$ cat config.mk
export PLATFORM = ihp-sg13g2
export DESIGN_NAME = key_dev
export DESIGN_NICKNAME = d
export VERILOG_FILES = /design/src/rtl/key_dev.sv
export SDC_FILE = /design/constraint.sdc
export NUM_CORES = 1
export LEC_CHECK = 0
export ABC_AREA = 1
export BUFFER_PORTS_ARGS = -buffer_cell sg13g2_buf_2
export CAP_MARGIN = 0
export CORE_UTILIZATION = 53
export DETAILED_ROUTE_END_ITERATION = 6
export GPL_ROUTABILITY_DRIVEN = 0
export PLACE_DENSITY_LB_ADDON = 0.08
export SLEW_MARGIN = 5
export SYNTH_ARGS = -nofsm -noshare
export SYNTH_HDL_FRONTEND = slang
export SYNTH_SLANG_ARGS = --single-unit
$ cat constraint.sdc
create_clock -name clk -period 2.6 [get_ports clk]
set_input_delay 0.26 -clock clk [delete_from_list [all_inputs] [get_ports clk]]
set_output_delay 0.26 -clock clk [all_outputs]
set_load 0.01 [all_outputs]
$ cat src/rtl/key_dev.sv
// Operand entry front-end: synchronizes switches/buttons, debounces buttons and drives a 4-state ALU request FSM.
// Build with KEY_DEV_DEBOUNCE_EN defined to include the per-button debounce counters.
module key_dev #(
   parameter int DEBOUNCE_CYCLES = 50000,
   parameter int CNT_W           = 16
) (
   input  logic        clk,
   input  logic        rst,
   input  logic [7:0]  sw,
   input  logic [3:0]  btn,
   input  logic        done,
   output logic [31:0] operand_a,
   output logic [31:0] operand_b,
   output logic [1:0]  op,
   output logic        start,
   output logic [1:0]  state
);

   typedef enum logic [1:0] {
      ENTER_A  = 2'd0,
      ENTER_B  = 2'd1,
      ENTER_OP = 2'd2,
      WAIT     = 2'd3
   } state_t;

   if (DEBOUNCE_CYCLES < 2 || (DEBOUNCE_CYCLES >> CNT_W) != 0) begin : g_cfg_err
      $error("key_dev: DEBOUNCE_CYCLES must be >= 2 and fit in CNT_W bits");
   end

   logic [7:0] sw_p0, sw_p1;
   logic [3:0] btn_p0, btn_p1;
   logic [3:0] lvl, lvl_q, press;

   // stage p0/p1: two-flop synchronizers on every raw input bit
   always_ff @(posedge clk or posedge rst) begin
      if (rst) begin
         sw_p0  <= '0;
         sw_p1  <= '0;
         btn_p0 <= '0;
         btn_p1 <= '0;
      end else begin
         sw_p0  <= sw;
         sw_p1  <= sw_p0;
         btn_p0 <= btn;
         btn_p1 <= btn_p0;
      end
   end

`ifdef KEY_DEV_DEBOUNCE_EN
   for (genvar g = 0; g < 4; g++) begin : g_db
      logic [CNT_W-1:0] cnt;
      logic             lvl_b;

      // counter tracks how long the input has disagreed with the accepted level
      always_ff @(posedge clk or posedge rst) begin
         if (rst) begin
            cnt   <= '0;
            lvl_b <= 1'b0;
         end else if (btn_p1[g] == lvl_b) begin
            cnt <= '0;
         end else if (cnt == CNT_W'(DEBOUNCE_CYCLES - 1)) begin
            cnt   <= '0;
            lvl_b <= ~lvl_b;
         end else begin
            cnt <= cnt + 1'b1;
         end
      end

      assign lvl[g] = lvl_b;
   end
`else
   assign lvl = btn_p1;
`endif

   // press pulse: one cycle after the accepted level rises
   always_ff @(posedge clk or posedge rst) begin
      if (rst) begin
         lvl_q <= '0;
         press <= '0;
      end else begin
         lvl_q <= lvl;
         press <= lvl & ~lvl_q;
      end
   end

   state_t      st, st_nx;
   logic [31:0] a_nx, b_nx;
   logic [1:0]  op_nx;
   logic        start_nx;

   always_ff @(posedge clk or posedge rst) begin
      if (rst) begin
         st        <= ENTER_A;
         operand_a <= '0;
         operand_b <= '0;
         op        <= '0;
         start     <= 1'b0;
      end else begin
         st        <= st_nx;
         operand_a <= a_nx;
         operand_b <= b_nx;
         op        <= op_nx;
         start     <= start_nx;
      end
   end

   // priority: clear > (WAIT handling) > go > next > shift
   always_comb begin
      st_nx    = st;
      a_nx     = operand_a;
      b_nx     = operand_b;
      op_nx    = op;
      start_nx = 1'b0;
      if (press[3]) begin
         st_nx = ENTER_A;
         a_nx  = '0;
         b_nx  = '0;
         op_nx = '0;
      end else if (st == WAIT) begin
         if (done)
            st_nx = ENTER_A;
      end else if (press[2]) begin
         st_nx    = WAIT;
         start_nx = 1'b1;
      end else if (press[1]) begin
         case (st)
            ENTER_A:  st_nx = ENTER_B;
            ENTER_B:  st_nx = ENTER_OP;
            default:  st_nx = ENTER_A;
         endcase
      end else if (press[0]) begin
         case (st)
            ENTER_A:  a_nx  = {operand_a[23:0], sw_p1};
            ENTER_B:  b_nx  = {operand_b[23:0], sw_p1};
            default:  op_nx = sw_p1[1:0];
         endcase
      end
   end

   assign state = st;

endmodule

==> Yosys cells after proc, flatten, opt, wreduce, memory -nomap -nowiden <==
Cells that the tools add are included.
{ "word_totals": {"regBits": 101, "inputBits": 15, "output_inout_bits": 69} }
{ "op_classes": {"eq_ne": 7, "muxes": 27, "bitwise": 2, "n_reduce_logical": 10} }
{ "ops": {"columns": ["cell", "count"], "rows": [
  ["32-bit two-way mux", 12],
  ["2-bit two-way mux", 11],
  ["5-bit AND reduction", 3],
  ["2-bit by 1-bit inequality test with 1-bit output (second input constant)", 3],
  ["2-bit nonzero test", 3],
  ["4-bit bitwise AND", 1],
  ["4-bit inverter", 1],
  ["2-bit case mux with 2 select lines", 1],
  ["4-bit nonzero test", 1],
  ["1-bit two-way mux", 3],
  ["3-bit inequality test (second input constant)", 1],
  ["2-bit by 1-bit equality test with 1-bit output (second input constant)", 1],
  ["2-bit equality test (second input constant)", 1],
  ["2-bit logical NOT", 1],
  ["2-bit inequality test (second input constant)", 1],
  ["2-bit AND reduction", 1],
  ["2-bit OR reduction", 1]
]} }

==> Depth between registers and ports, before layout <==
Gate-level depths: netlist (run 1).
{ "logic_depth": {"word_depth": 8, "mapped_depth": 7} }

==> Worst setup path after synthesis (run 1) <==
OpenSTA, ideal clock, no wires.
{ "synth_timing": {"path_type": "register to register", "start": "reg st[0], in the netlist state[0]", "end": "reg operand_b[3]", "setup_time_ps": 128, "arrival_time_ps": 715, "path_slack_ps": 1758, "stages_incl_launch_ff": 8, "path_buffers": 2, "synth_period_minus_slack_ps": 842, "path_cell_list": "dfrbpq_1 -> inv_2 -> nor2_2 -> nor2b_2 -> buf_8 -> buf_8 -> nand2b_1 -> o21ai_1"} }
{ "synth_via": {"elab_chain_len": 3} }
{ "synth_rtl": {"columns": ["element", "line", "rtl"], "rows": [
  ["start, declared", "86", "state_t st, st_nx;"],
  ["start signal, assigned", "99", "st <= st_nx;"],
  ["2-bit equality test or 2-bit by 1-bit equality test with 1-bit output (tied branches)", "119, 132", null],
  ["2-bit inequality test (no line) or 2-bit nonzero test (tied branches)", null, null],
  ["5-bit AND reduction (no line) (*)", null, null],
  ["end signal, assigned", "101", "operand_b <= b_nx;"],
  ["end, declared", "13", "output logic [31:0] operand_b,"]
]} }
Every way passes the cells marked *; elsewhere a longest branch is shown, timed or not.
A chain may end at the register's enable or synchronous reset.

==> Worst setup path after layout (run 1) <==
{ "layout_timing": {"start": "reg st[0], in the netlist state[0]", "end": "reg operand_a[21]"} }
{ "layout_via": {"elab_chain_len": 3} }
{ "layout_rtl": {"columns": ["element", "line", "rtl"], "rows": [
  ["2-bit equality test or 2-bit logical NOT (tied branches)", "119, 132", null],
  ["2-bit inequality test (no line) or 2-bit nonzero test (tied branches)", null, null],
  ["5-bit AND reduction (no line) (*)", null, null],
  ["end signal, assigned", "100", "operand_a <= a_nx;"],
  ["end, declared", "12", "output logic [31:0] operand_a,"]
]} }
Marks and branches as above.

==> Implementation_results.wiki, run 1 <==
{| class="wikitable"
! Metric !! Value
|-
| Setup repair after global routing missed its margin || no
|-
| Data required, critical path || ~2.8 ns
|-
| CP dominant cell by count || sg13g2_buf_1
|-
| Max-fanout violation count || 1
|-
| Reg-to-reg startpoint || state[0]$_DFFE_PP0P_
|-
| Total number of yosys warnings || 1
|-
| Antenna fix cells || 0
|-
| Failing checks || fanout limit
|-
| Post-synthesis simple-gate area fraction || 0.2098
|-
| Critical Path Max Stage Delay || between 0.2 and 0.3 ns
|-
| Setup slack, reg-to-reg || ~1.3 ns
|-
| Max capacitance violation total || 0
|-
| Arrival time at the worst endpoint || about 1.5 ns
|-
| Final wirelength || approximately 12,000 um
|-
| Cell chain of the critical path || nor2_2, nand3_1, buf_1, buf_1, buf_1, nor2_1, a21oi_1
|-
| Share of total power in combinational logic || 0.106
|-
| Worst-Skew Late Latency || between 0.3 and 0.4 ns
|-
| Layout overhead on the synthesized area || 18.56%
|-
| Ratio of routed vias to standard cells || 5.450
|-
| Post-route ant nets || 0
|-
| Setup Skew || around 0.0031 ns
|-
| Violation count after the first detailed-route iteration || around 140
|-
| Maximum fanout along the worst path || 8
|-
| # nets final || 519
|-
| Synthesized-area fraction occupied by xor and xnor cells || 0
|-
| Result of the run || finished with violations
|-
| Total number of vias || about 2.8k
|-
| Effective utilization at floorplan || 0.5529
|-
| Period utilisation layout || 0.5018
|-
| Clk pin slew, worst setup/hold paths || 0.04 ns
|-
| First-pass GRT wire length || between 15,000 and 20,000 um
|-
| Setup CP Type || register to register
|-
| Synth Cell Area || roughly 0.0073 mm2
|-
| Full die area || about 0.023 mm2
|-
| Root buffer cell || sg13g2_buf_4
|-
| Leading cell types in the layout, fill and taps excluded || sg13g2_dfrbpq_1 (101), sg13g2_nand2_1 (98), sg13g2_buf_2 (83)
|-
| Hold Violations, Final || 0
|-
| Critical-path cell with the highest stage delay || sg13g2_nand3_1
|-
| Clock group share of total power || 0.237
|-
| Number of detailed-routing iterations run before antenna repair || 4
|-
| Mean instance size in the synthesized netlist || 19.95 um2
|-
| Highest achievable clock rate || between 700 and 800 MHz
|-
| Placeable Area || 0.01328 mm2
|-
| Most common cell after layout, fill and taps aside || sg13g2_dfrbpq_1
|-
| Critical Path Source Type || register
|-
| Total clock sinks || about 100
|-
| Capture point of the worst reg-to-reg path || operand_a[21]$_DFFE_PP0P_
|-
| Number of buffers added for setup after CTS || 0
|-
| Worst Setup EP || operand_a[21]$_DFFE_PP0P_
|-
| Power density of the placed cells || between 400 and 500 mW/mm2
|-
| Main combinational cell family by area after synthesis || simple AND/OR/NAND/NOR gates
|-
| Core Rows || 30
|-
| Average wire length per cell after detail routing || roughly 23 um
|-
| Post-detail-place hpwl || 9212 um
|-
| Final design area excluding fillers || between 0.008 and 0.009 mm2
|-
| Minimum setup slack in the final design || 1.295 ns
|-
| Largest net degree at the start of global routing || 17
|-
| Number of synthesized register bits || between 100 and 150
|-
| Total of hold buffers inserted after clock tree synthesis || 6
|-
| Initial antenna violation count || 0
|-
| CTS H-tree lvls || 4
|-
| Placed cell area || between 0.008 and 0.009 mm2
|-
| Fraction of layout cells with a size suffix above 1 || 0.2164
|-
| Power Total || ~3.6 mW
|-
| Max transition margin || 0.8822
|-
| Post-Syn Nets || ~380
|-
| Number of clock buffers inserted by TritonCTS || 17
|-
| Endpoints failing setup || 0
|-
| Critical path startpoint || state[0]$_DFFE_PP0P_
|-
| Global-route congestion overflow total || 0
|-
| Slew Limit Fails || 0
|-
| Worst hold path class || register to register
|-
| Fraction of power consumed by sequential logic || 0.657
|-
| Critical path endpoint category || register
|-
| Sw Share || 0.1763
|-
| Final critical delay including setup and external delays || ~1.3 ns
|-
| Leak Pwr || 340.3 nW
|-
| Chip width || ~150 um
|-
| Seq/Total Area, Yosys || 0.6738
|-
| Total global routing track utilization || 0.07228
|-
| Fraction of synthesized area in multiplexers || 0
|-
| Internal cell power || about 2.9 mW
|-
| Vias in the first global route || between 2k and 3k
|-
| Count of inserted tapcells || 0
|-
| Post-synthesis cell count || 368
|-
| Number of I/O pins || 84
|-
| CTS max path bufs || 2
|-
| Synthesized-area fraction occupied by ao, oa, aoi and oai cells || 0.06054
|-
| Number of distinct library cells after synthesis || 20
|-
| Post-detailed-route DRC marker count || 0
|-
| Number of port buffers || between 80 and 90
|-
| Post-place setup slack || 1.263 ns
|-
| Transition time at the pin with the least slew margin || a little under 0.3 ns
|-
| Final core occ || 0.6555
|-
| Height of the chip || about 150 um
|-
| Clock tree from TritonCTS || built
|-
| Setup TNS Final || 0 ns
|-
| Worst Reg2Reg Path Length in Cells || 7
|-
| VDD IR max || 5.765 mV
|-
| Switching pwr || 0.6276 mW
|-
| Total of cells resized after clock tree synthesis || 0
|}
final cells by class:
type,instances,area [um2]
Sequential cell,101,4948
Fill cell,656,4576
Multi-Input combinational cell,237,1985
Timing Repair Buffer,139,1268
Clock buffer,17,391.9
Clock inverter,11,59.88
Inverter,8,52.62
cell usage after synthesis:
cell	n	area share
sg13g2_nand2b_1	25	0.031
sg13g2_nand3b_1	1	0.0017
sg13g2_nor2_1	8	0.0079
sg13g2_buf_1	1	0.00099
sg13g2_nor2b_1	23	0.028
sg13g2_inv_4	1	0.0015
sg13g2_nand2_1	98	0.097
sg13g2_inv_1	5	0.0037
sg13g2_buf_2	5	0.0062
sg13g2_inv_2	2	0.0020
sg13g2_nor2_2	3	0.0044
sg13g2_buf_4	8	0.016
sg13g2_o21ai_1	39	0.048
sg13g2_a21oi_1	10	0.012
sg13g2_dfrbpq_1	101	0.67
sg13g2_nor3_2	1	0.0022
sg13g2_nor2b_2	2	0.0035
sg13g2_nand2_2	2	0.0030
sg13g2_buf_8	8	0.026
sg13g2_nand3_1	25	0.031
critical path, delay by kind of cell (launching register included):
family | cells | cell delay [ns]
buffers and inverters | 3 | 0.46
AOI/OAI and AO/OA | 1 | 0.04
DFF | 1 | 0.23
and+or+nand+nor | 3 | 0.46
power by group through the flow:
stage | clock, mW | sequential [mW] | combinational (mW)
6_report | 0.843 | 2.34 | 0.379
5_1_grt | 0.924 | 2.35 | 0.427
4_1_cts | 0.864 | 2.34 | 0.382
3_5_place_dp | 0 | 2.36 | 0.376
3_3_place_gp | 0 | 2.36 | 0.366
2_1_floorplan | 0 | 2.38 | 0.220
worst min-delay path by stage:
stage | end | cells past startpoint | from | slack (ns)
after floorplan | btn_p1[0]$_DFF_PP0_ | 0 | btn_p0[0]$_DFF_PP0_ | 0.18
after global placement | sw_p1[6]$_DFF_PP0_ | 0 | sw_p0[6]$_DFF_PP0_ | 0.18
after detailed placement | sw_p1[5]$_DFF_PP0_ | 0 | sw_p0[5]$_DFF_PP0_ | 0.19
after CTS | btn_p0[0]$_DFF_PP0_ | 1 | btn[0] | 0.0002
after global routing | sw_p1[5]$_DFF_PP0_ | 0 | sw_p0[5]$_DFF_PP0_ | 0.20
final | sw_p1[1]$_DFF_PP0_ | 0 | sw_p0[1]$_DFF_PP0_ | 0.19
kinds of logic (layout without fill, tap and decap cells):
| kind of cell | Yosys count | count (layout) |
|---|---|---|
| AOI/OAI and AO/OA | 49 | 49 |
| DFF | 101 | 101 |
| and+or+nand+nor | 188 | 188 |
| buffers and inverters | 30 | 175 |
layer usage:
metal   wire length [um]  vias to the layer above  track usage
Metal1                 -                     1543            -
Metal2              6566                     1232       0.1878
Metal3              5115                       21       0.1100
Metal4               114                        0    0.0009812
Metal5                 0                        -            0
metrics by stage:
| step | instances | hold WS, ns |
|---|---|---|
| after floorplan | 368 | 0.1836 |
| after global placement | 473 | 0.1837 |
| after detailed placement | 473 | 0.1850 |
| after CTS | 507 | 0.0002076 |
| after global routing | 513 | 0.2024 |
| final | 513 | 0.1941 |
flip-flops by register name (all words and copies together), names as in the netlist:
| register | flops |
|---|---|
| operand_a | 32 |
| operand_b | 32 |
| sw_p0 | 8 |
| sw_p1 | 8 |
| btn_p0 | 4 |
| btn_p1 | 4 |
| lvl_q | 4 |
| press | 4 |
| op | 2 |
| state | 2 |
| start | 1 |
(Power assumes the default switching activity.)
==> run 2, diff against run 1 <==
--- a/config.mk
+++ b/config.mk
@@ -8,7 +8,7 @@
 export ABC_AREA = 1
 export BUFFER_PORTS_ARGS = -buffer_cell sg13g2_buf_2
 export CAP_MARGIN = 0
-export CORE_UTILIZATION = 53
+export CORE_UTILIZATION = 49
 export DETAILED_ROUTE_END_ITERATION = 6
 export GPL_ROUTABILITY_DRIVEN = 0
 export PLACE_DENSITY_LB_ADDON = 0.08
==> constraint.sdc (replaced) <==
create_clock -name clk -period 1.1 [get_ports clk]
set_input_delay 0.11 -clock clk [delete_from_list [all_inputs] [get_ports clk]]
set_output_delay 0.11 -clock clk [all_outputs]
set_load 0.01 [all_outputs]
==> run 2 against run 1 <==
The run still ends with fanout limit unresolved. Sequential share of layout area decreased by 1.1 points. Core utilization shrank 5.3 points. Global-route usage fell by 0.22 points. Final area up 2.0%. First-iteration DRC count down 22%. Power up 140%. Setup slack got worse by 1.2 ns. Critical path type unchanged. Highest routed layer unchanged.
==> Implementation_results.wiki, run 2 (synthesized netlist as in run 1, its figures left out) <==
{| class="wikitable"
! Metric !! Value
|-
| Max transition margin || 0.9051 (+0.02287)
|-
| Number of clock buffers inserted by TritonCTS || 17 (unchanged)
|-
| Core Rows || 32 (+6.7%)
|-
| Clock tree from TritonCTS || built
|-
| Post-route insts no fill || 523 (+1.9%)
|-
| Final core occ || 0.6022 (-0.05323)
|-
| Worst hold path class || input pin to asynchronous set/reset pin
|-
| Layout overhead on the synthesized area || 20.95%
|-
| Full die area || 0.02478 mm2 (+6.3%)
|-
| Worst Hold Slack || 0.09341 ns (-0.1007 ns)
|-
| Transition time at the pin with the least slew margin || 0.2379 ns (-0.05736 ns)
|-
| Setup TNS Final || 0 ns (unchanged)
|-
| Maximum fanout along the worst path || 7 (-1)
|-
| Clk pin slew, worst setup/hold paths || 0.04 ns (about the same)
|-
| # nets final || 529 (+1.9%)
|-
| VDD IR max || 7.985 mV (+39%)
|-
| Post-detailed-route DRC marker count || 0 (unchanged)
|-
| Height of the chip || 157.4 um (+3.1%)
|-
| Count of inserted tapcells || 0 (unchanged)
|-
| Setup Skew || 0.002760 ns (-0.0003640 ns)
|-
| Endpoints failing setup || 0 (unchanged)
|-
| Total global routing track utilization || 0.07007 (-0.002217)
|-
| Worst-Skew Late Latency || 0.34 ns (about the same)
|-
| Average wire length per cell after detail routing || 23.79 um (+3.5%)
|-
| Power density of the placed cells || 954.7 mW/mm2 (+130%)
|-
| Arrival time at the worst endpoint || 1.21 ns (-0.31 ns)
|-
| Placeable Area || 0.01475 mm2 (+11%)
|-
| Vias in the first global route || 2,989 (+1.2%)
|-
| Root buffer cell || sg13g2_buf_4
|-
| Violation count after the first detailed-route iteration || 107 (-22%)
|-
| Total clock sinks || 101 (unchanged)
|-
| Chip width || 157.4 um (+3.1%)
|-
| Final critical delay including setup and external delays || 0.9990 ns (-0.3057 ns)
|-
| Largest net degree at the start of global routing || 17 (unchanged)
|-
| Effective utilization at floorplan || 0.4979 (-0.05496)
|-
| Number of port buffers || 83 (unchanged)
|-
| Setup CP Type || register to register
|-
| Cell chain of the critical path || inv_2, nor2_2, nor2b_2, buf_1, buf_2, o21ai_1
|-
| CTS H-tree lvls || 4 (unchanged)
|-
| Initial antenna violation count || 0 (unchanged)
|-
| Max-fanout violation count || 1 (unchanged)
|-
| Critical Path Max Stage Delay || 0.25 ns (-0.03 ns)
|-
| Critical path endpoint category || register
|-
| Critical Path Source Type || register
|-
| Leading cell types in the layout, fill and taps excluded || sg13g2_dfrbpq_1 (101), sg13g2_nand2_1 (98), sg13g2_buf_2 (98)
|-
| Final wirelength || 12,440 um (+5.5%)
|-
| Total number of vias || 2,848 (+1.9%)
|-
| Antenna fix cells || 0 (unchanged)
|-
| Fraction of layout cells with a size suffix above 1 || 0.2543 (+0.03793)
|-
| CTS max path bufs || 2 (unchanged)
|-
| Post-detail-place hpwl || 9762 um (+6.0%)
|-
| Most common cell after layout, fill and taps aside || sg13g2_dfrbpq_1
|-
| Data required, critical path || 1.31 ns (-1.50 ns)
|-
| # placed instances || 483 (+2.1%)
|-
| Number of detailed-routing iterations run before antenna repair || 4 (unchanged)
|-
| Global-route congestion overflow total || 0 (unchanged)
|-
| Largest registers ranked by flip-flop count || operand_a: 32 flops, operand_b: 32 flops
|-
| Failing checks || fanout limit
|-
| Max capacitance violation total || 0 (unchanged)
|-
| Result of the run || finished with violations
|-
| Leak Pwr || 425.3 nW (+25%)
|-
| Post-route ant nets || 0 (unchanged)
|-
| Power Total || 8.479 mW (+140%)
|-
| Highest achievable clock rate || 1001 MHz (+31%)
|-
| Critical-path cell with the highest stage delay || sg13g2_dfrbpq_1
|-
| Period utilisation layout || 0.9082 (+0.4064)
|-
| Slew Limit Fails || 0 (unchanged)
|-
| Setup repair after global routing missed its margin || no
|-
| Ratio of routed vias to standard cells || 5.446 (about the same)
|-
| Number of I/O pins || 84 (unchanged)
|-
| Hold Violations, Final || 0 (unchanged)
|-
| First-pass GRT wire length || 19,480 um (+1.8%)
|}
==> run 2: changes by cell type in the layout (fill, tap and decap cells not counted), sizes merged <==
cell | previous run | this run
buf | 144 | 154
==> run 2: path summary, 6_finish.rpt <==
path | start | end | slack (ns) | cells past startpoint
worst max register to register | state[0]$_DFFE_PP0P_ | operand_b[1]$_DFFE_PP0P_ | 0.10 | 6
worst min-delay path | rst | lvl_q[0]$_DFF_PP0_ | 0.09 | 3
worst min register to register | sw_p0[3]$_DFF_PP0_ | sw_p1[3]$_DFF_PP0_ | 0.19 | 0
worst max-delay path | state[0]$_DFFE_PP0P_ | operand_b[1]$_DFFE_PP0P_ | 0.10 | 6
min in group clk | done | state[1]$_DFFE_PP0P_ | 0.11 | 5
max in group asynchronous | rst | operand_a[26]$_DFFE_PP0P_ | 0.70 | 4
==> run 2: metal layers <==
metal   share of wire  GRT usage  wire [um]  vias to the layer above
Metal4         0.0042          0         52                        0
Metal3           0.45     0.1120       5566                       18
Metal2           0.55     0.1752       6824                     1261
Metal1              -          -          -                     1569
Metal5              0          0          0                        -
==> run 2: layout make-up <==
type / count / area, um2
fillers: 747 / 5866
flip-flops and latches: 101 / 4948
multi-input cells: 237 / 1985
repair buffers: 149 / 1439
clock buffers: 17 / 391.9
clock inverters: 11 / 59.88
inverters: 8 / 58.06
==> run 2: critical path: cells and delay by family, from the launching register on <==
| family | cells | cell delay (ns) |
|---|---|---|
| simple gates | 2 | 0.21 |
| compound gates | 1 | 0.07 |
| flops | 1 | 0.25 |
| buf+inv | 3 | 0.35 |
==> run 2: per-stage QoR <==
stage                     setup slack [ns]  instance area [um2]
final                               0.1010                 8881
after global routing              0.003296                 8881
after CTS                          0.06992                 8874
after detailed placement           0.08150                 8226
after global placement              0.1088                 8226
after floorplan                     0.2577                 7348
==> run 2: timing repair <==
action	4_1_cts	5_1_grt
hold buffers	12	0
setup buffers	0	0
resized for setup	0	4
setup endpoints to repair	0	8
hold endpoints to repair	12	0
==> run 2: power by group <==
group	internal (mW)	switching (mW)	total [mW]
Sequential	5.39	0.138	5.53
Clock	1.13	0.883	2.01
Combinational	0.445	0.496	0.941
==> run 3, diff against run 2 <==
--- a/config.mk
+++ b/config.mk
@@ -8,7 +8,7 @@
 export ABC_AREA = 1
 export BUFFER_PORTS_ARGS = -buffer_cell sg13g2_buf_2
 export CAP_MARGIN = 0
-export CORE_UTILIZATION = 49
+export CORE_UTILIZATION = 53
 export DETAILED_ROUTE_END_ITERATION = 6
 export GPL_ROUTABILITY_DRIVEN = 0
 export PLACE_DENSITY_LB_ADDON = 0.08
==> constraint.sdc (replaced) <==
create_clock -name clk -period 1 [get_ports clk]
set_input_delay 0.1 -clock clk [delete_from_list [all_inputs] [get_ports clk]]
set_output_delay 0.1 -clock clk [all_outputs]
set_load 0.01 [all_outputs]
==> run 3 against run 2 <==
The flow still finishes with violations (fanout limit). Non-clock buffer count increased by 9. Flip-flop and latch count unchanged. Critical path depth increased by 1. Global-route usage increased by 0.58 points. Critical endpoint is now operand_b[5]$_DFFE_PP0P_.
==> Implementation_results.wiki, run 3 (synthesized netlist as in run 1, its figures left out) <==
{| class="wikitable"
! Metric !! Value
|-
| Reg-to-reg startpoint || press[2]$_DFF_PP0_
|-
| Number of clock buffers inserted by TritonCTS || 17 (unchanged)
|-
| VDD IR max || 23.62 mV (+200%)
|-
| Placeable Area || 0.01328 mm2 (-9.9%)
|-
| Failing checks || fanout limit
|-
| Full die area || 0.02332 mm2 (-5.9%)
|-
| CTS H-tree lvls || 4 (unchanged)
|-
| Number of I/O pins || 84 (unchanged)
|-
| Metal4 Track Usage GR || 0 (unchanged)
|-
| Post-detail-place hpwl || 9679 um (-0.85%)
|-
| CTS max path bufs || 2 (unchanged)
|-
| Vias in the first global route || 2,975 (-0.47%)
|-
| Core Rows || 30 (-6.3%)
|-
| Hold Violations, Final || 0 (unchanged)
|-
| Chip width || 152.7 um (-3.0%)
|-
| Worst-Skew Late Latency || 0.34 ns (about the same)
|-
| Clock tree from TritonCTS || built
|-
| Minimum setup slack in the final design || 0.06472 ns (-0.03624 ns)
|-
| Global-route congestion overflow total || 0 (unchanged)
|-
| Final critical delay including setup and external delays || 0.9353 ns (-0.06376 ns)
|-
| Max-fanout violation count || 1 (unchanged)
|-
| Worst hold path class || input pin to register
|-
| Slew Limit Fails || 0 (unchanged)
|-
| Largest net degree at the start of global routing || 17 (unchanged)
|-
| Setup repair after global routing missed its margin || no
|-
| Total global routing track utilization || 0.07589 (+0.005827)
|-
| Number of port buffers || 83 (unchanged)
|-
| Max transition margin || 0.9136 (+0.008479)
|-
| Final wirelength || 12,610 um (+1.3%)
|-
| Post-detailed-route DRC marker count || 0 (unchanged)
|-
| Post-route ant nets || 0 (unchanged)
|-
| Critical Path Source Type || register
|-
| Launch instance of the worst min-delay path || done
|-
| Cell chain of the critical path || nor2_2, nand2_2, nor2b_2, buf_8, buf_2, nand2b_1, o21ai_1
|-
| Highest achievable clock rate || 1069 MHz (+6.8%)
|-
| Post-place setup slack || 0.07003 ns (-0.01148 ns)
|-
| Number of detailed-routing iterations run before antenna repair || 4 (unchanged)
|-
| Effective utilization at floorplan || 0.5529 (+0.05496)
|-
| Fraction of layout cells with a size suffix above 1 || 0.2632 (+0.008856)
|-
| Metal2 usage in global routing || 0.1960 (+0.02085)
|-
| # nets final || 538 (+1.7%)
|-
| Ratio of routed vias to standard cells || 5.372 (-1.3%)
|-
| Worst Hold Slack || 0.09835 ns (+0.004936 ns)
|-
| Final core occ || 0.6794 (+0.07713)
|-
| Height of the chip || 152.7 um (-3.0%)
|-
| Antenna fix cells || 0 (unchanged)
|-
| Crit path buffers/inverters || 2 (-1)
|-
| Total number of vias || 2,858 (+0.35%)
|-
| Endpoints failing setup || 0 (unchanged)
|-
| Max capacitance violation total || 0 (unchanged)
|-
| Filler cell count in the final layout || 649 (-13%)
|-
| Data required, critical path || 1.20 ns (-0.11 ns)
|-
| Violation count after the first detailed-route iteration || 165 (+54%)
|-
| Arrival time at the worst endpoint || 1.14 ns (-0.07 ns)
|-
| Setup CP Type || register to register
|-
| Critical path startpoint || press[2]$_DFF_PP0_
|-
| Leading cell types in the layout, fill and taps excluded || sg13g2_dfrbpq_1 (99), sg13g2_buf_2 (99), sg13g2_nand2_1 (97)
|-
| Clk pin slew, worst setup/hold paths || 0.04 ns (about the same)
|-
| Maximum fanout along the worst path || 7 (unchanged)
|-
| Initial antenna violation count || 0 (unchanged)
|-
| Critical Path Max Stage Delay || 0.21 ns (-0.04 ns)
|-
| Count of inserted tapcells || 0 (unchanged)
|-
| Metal3 global-route usage || 0.1172 (+0.005184)
|-
| Transition time at the pin with the least slew margin || 0.2166 ns (-0.02126 ns)
|-
| Period utilisation layout || 0.9353 (+0.02707)
|-
| Root buffer cell || sg13g2_buf_4
|-
| Setup TNS Final || 0 ns (unchanged)
|-
| Critical path endpoint category || register
|-
| Setup Skew || 0.003432 ns (+0.0006721 ns)
|-
| Critical-path cell with the highest stage delay || sg13g2_dfrbpq_2
|-
| Result of the run || finished with violations
|-
| Average wire length per cell after detail routing || 23.70 um (-0.39%)
|-
| Largest registers ranked by flip-flop count || operand_a: 32 flops, operand_b: 32 flops
|-
| Power Total || 9.377 mW (+11%)
|-
| GR peak layer || Metal2
|-
| Layout overhead on the synthesized area || 22.88%
|-
| Power density of the placed cells || 1039 mW/mm2 (+8.9%)
|-
| Total clock sinks || 101 (unchanged)
|-
| Leak Pwr || 322.8 nW (-24%)
|-
| First-pass GRT wire length || 19,840 um (+1.8%)
|-
| Kind of cell adding the most delay to the critical path || simple AND/OR/NAND/NOR gates
|}
==> run 3: what timing repair did <==
action / 4_1_cts / 5_1_grt
setup buffers: 0 / 0
setup endpoints to repair: 0 / 21
resized for setup: 0 / 11
hold endpoints to repair: 13 / 0
hold buffers: 13 / 0
==> run 3: path summary, 6_finish.rpt <==
| path | to | slack [ns] | cells after the start |
|---|---|---|---|
| setup reg to reg | operand_b[5]$_DFFE_PP0P_ | 0.06 | 7 |
| max in group asynchronous | operand_a[19]$_DFFE_PP0P_ | 0.26 | 5 |
| hold reg to reg | sw_p1[2]$_DFF_PP0_ | 0.19 | 0 |
| hold / removal | state[0]$_DFFE_PP0P_ | 0.1 | 5 |
| setup / recovery | operand_b[5]$_DFFE_PP0P_ | 0.06 | 7 |
| min in group asynchronous | sw_p0[1]$_DFF_PP0_ | 0.38 | 3 |
==> run 3: tightest hold or removal path: cells and delay by family <==
family / cells / cell delay (ns)
and+or+nand+nor: 4 / 0.24
buffers and inverters: 1 / 0.05
==> run 3: report_power, final <==
group	switching [mW]	total, mW	internal [mW]
combinational	0.579	1.10	0.525
clock	0.970	2.21	1.24
sequential	0.131	6.06	5.93
==> run 3: layout make-up <==
| cell class | count | area (um2) | area share |
|---|---|---|---|
| sequential | 101 | 4952 | 0.5488 |
| multi-input combinational | 237 | 1989 | 0.2204 |
| timing repair buffer | 158 | 1573 | 0.1743 |
| clock buffer | 17 | 391.9 | 0.04343 |
| clock inverter | 11 | 59.88 | 0.006636 |
| inverter | 8 | 58.06 | 0.006435 |
==> run 3: metrics by stage <==
step | cells | instance area [um2]
detailed placement | 491 | 8312
global route | 532 | 9023
floorplan | 368 | 7348
finish | 532 | 9023
global placement | 491 | 8312
CTS | 532 | 8976
==> run 3: layer usage <==
metal	routed length, um	part of all wire
Metal5	0	0
Metal3	5331	0.42
Metal2	7127	0.57
Metal4	149	0.012
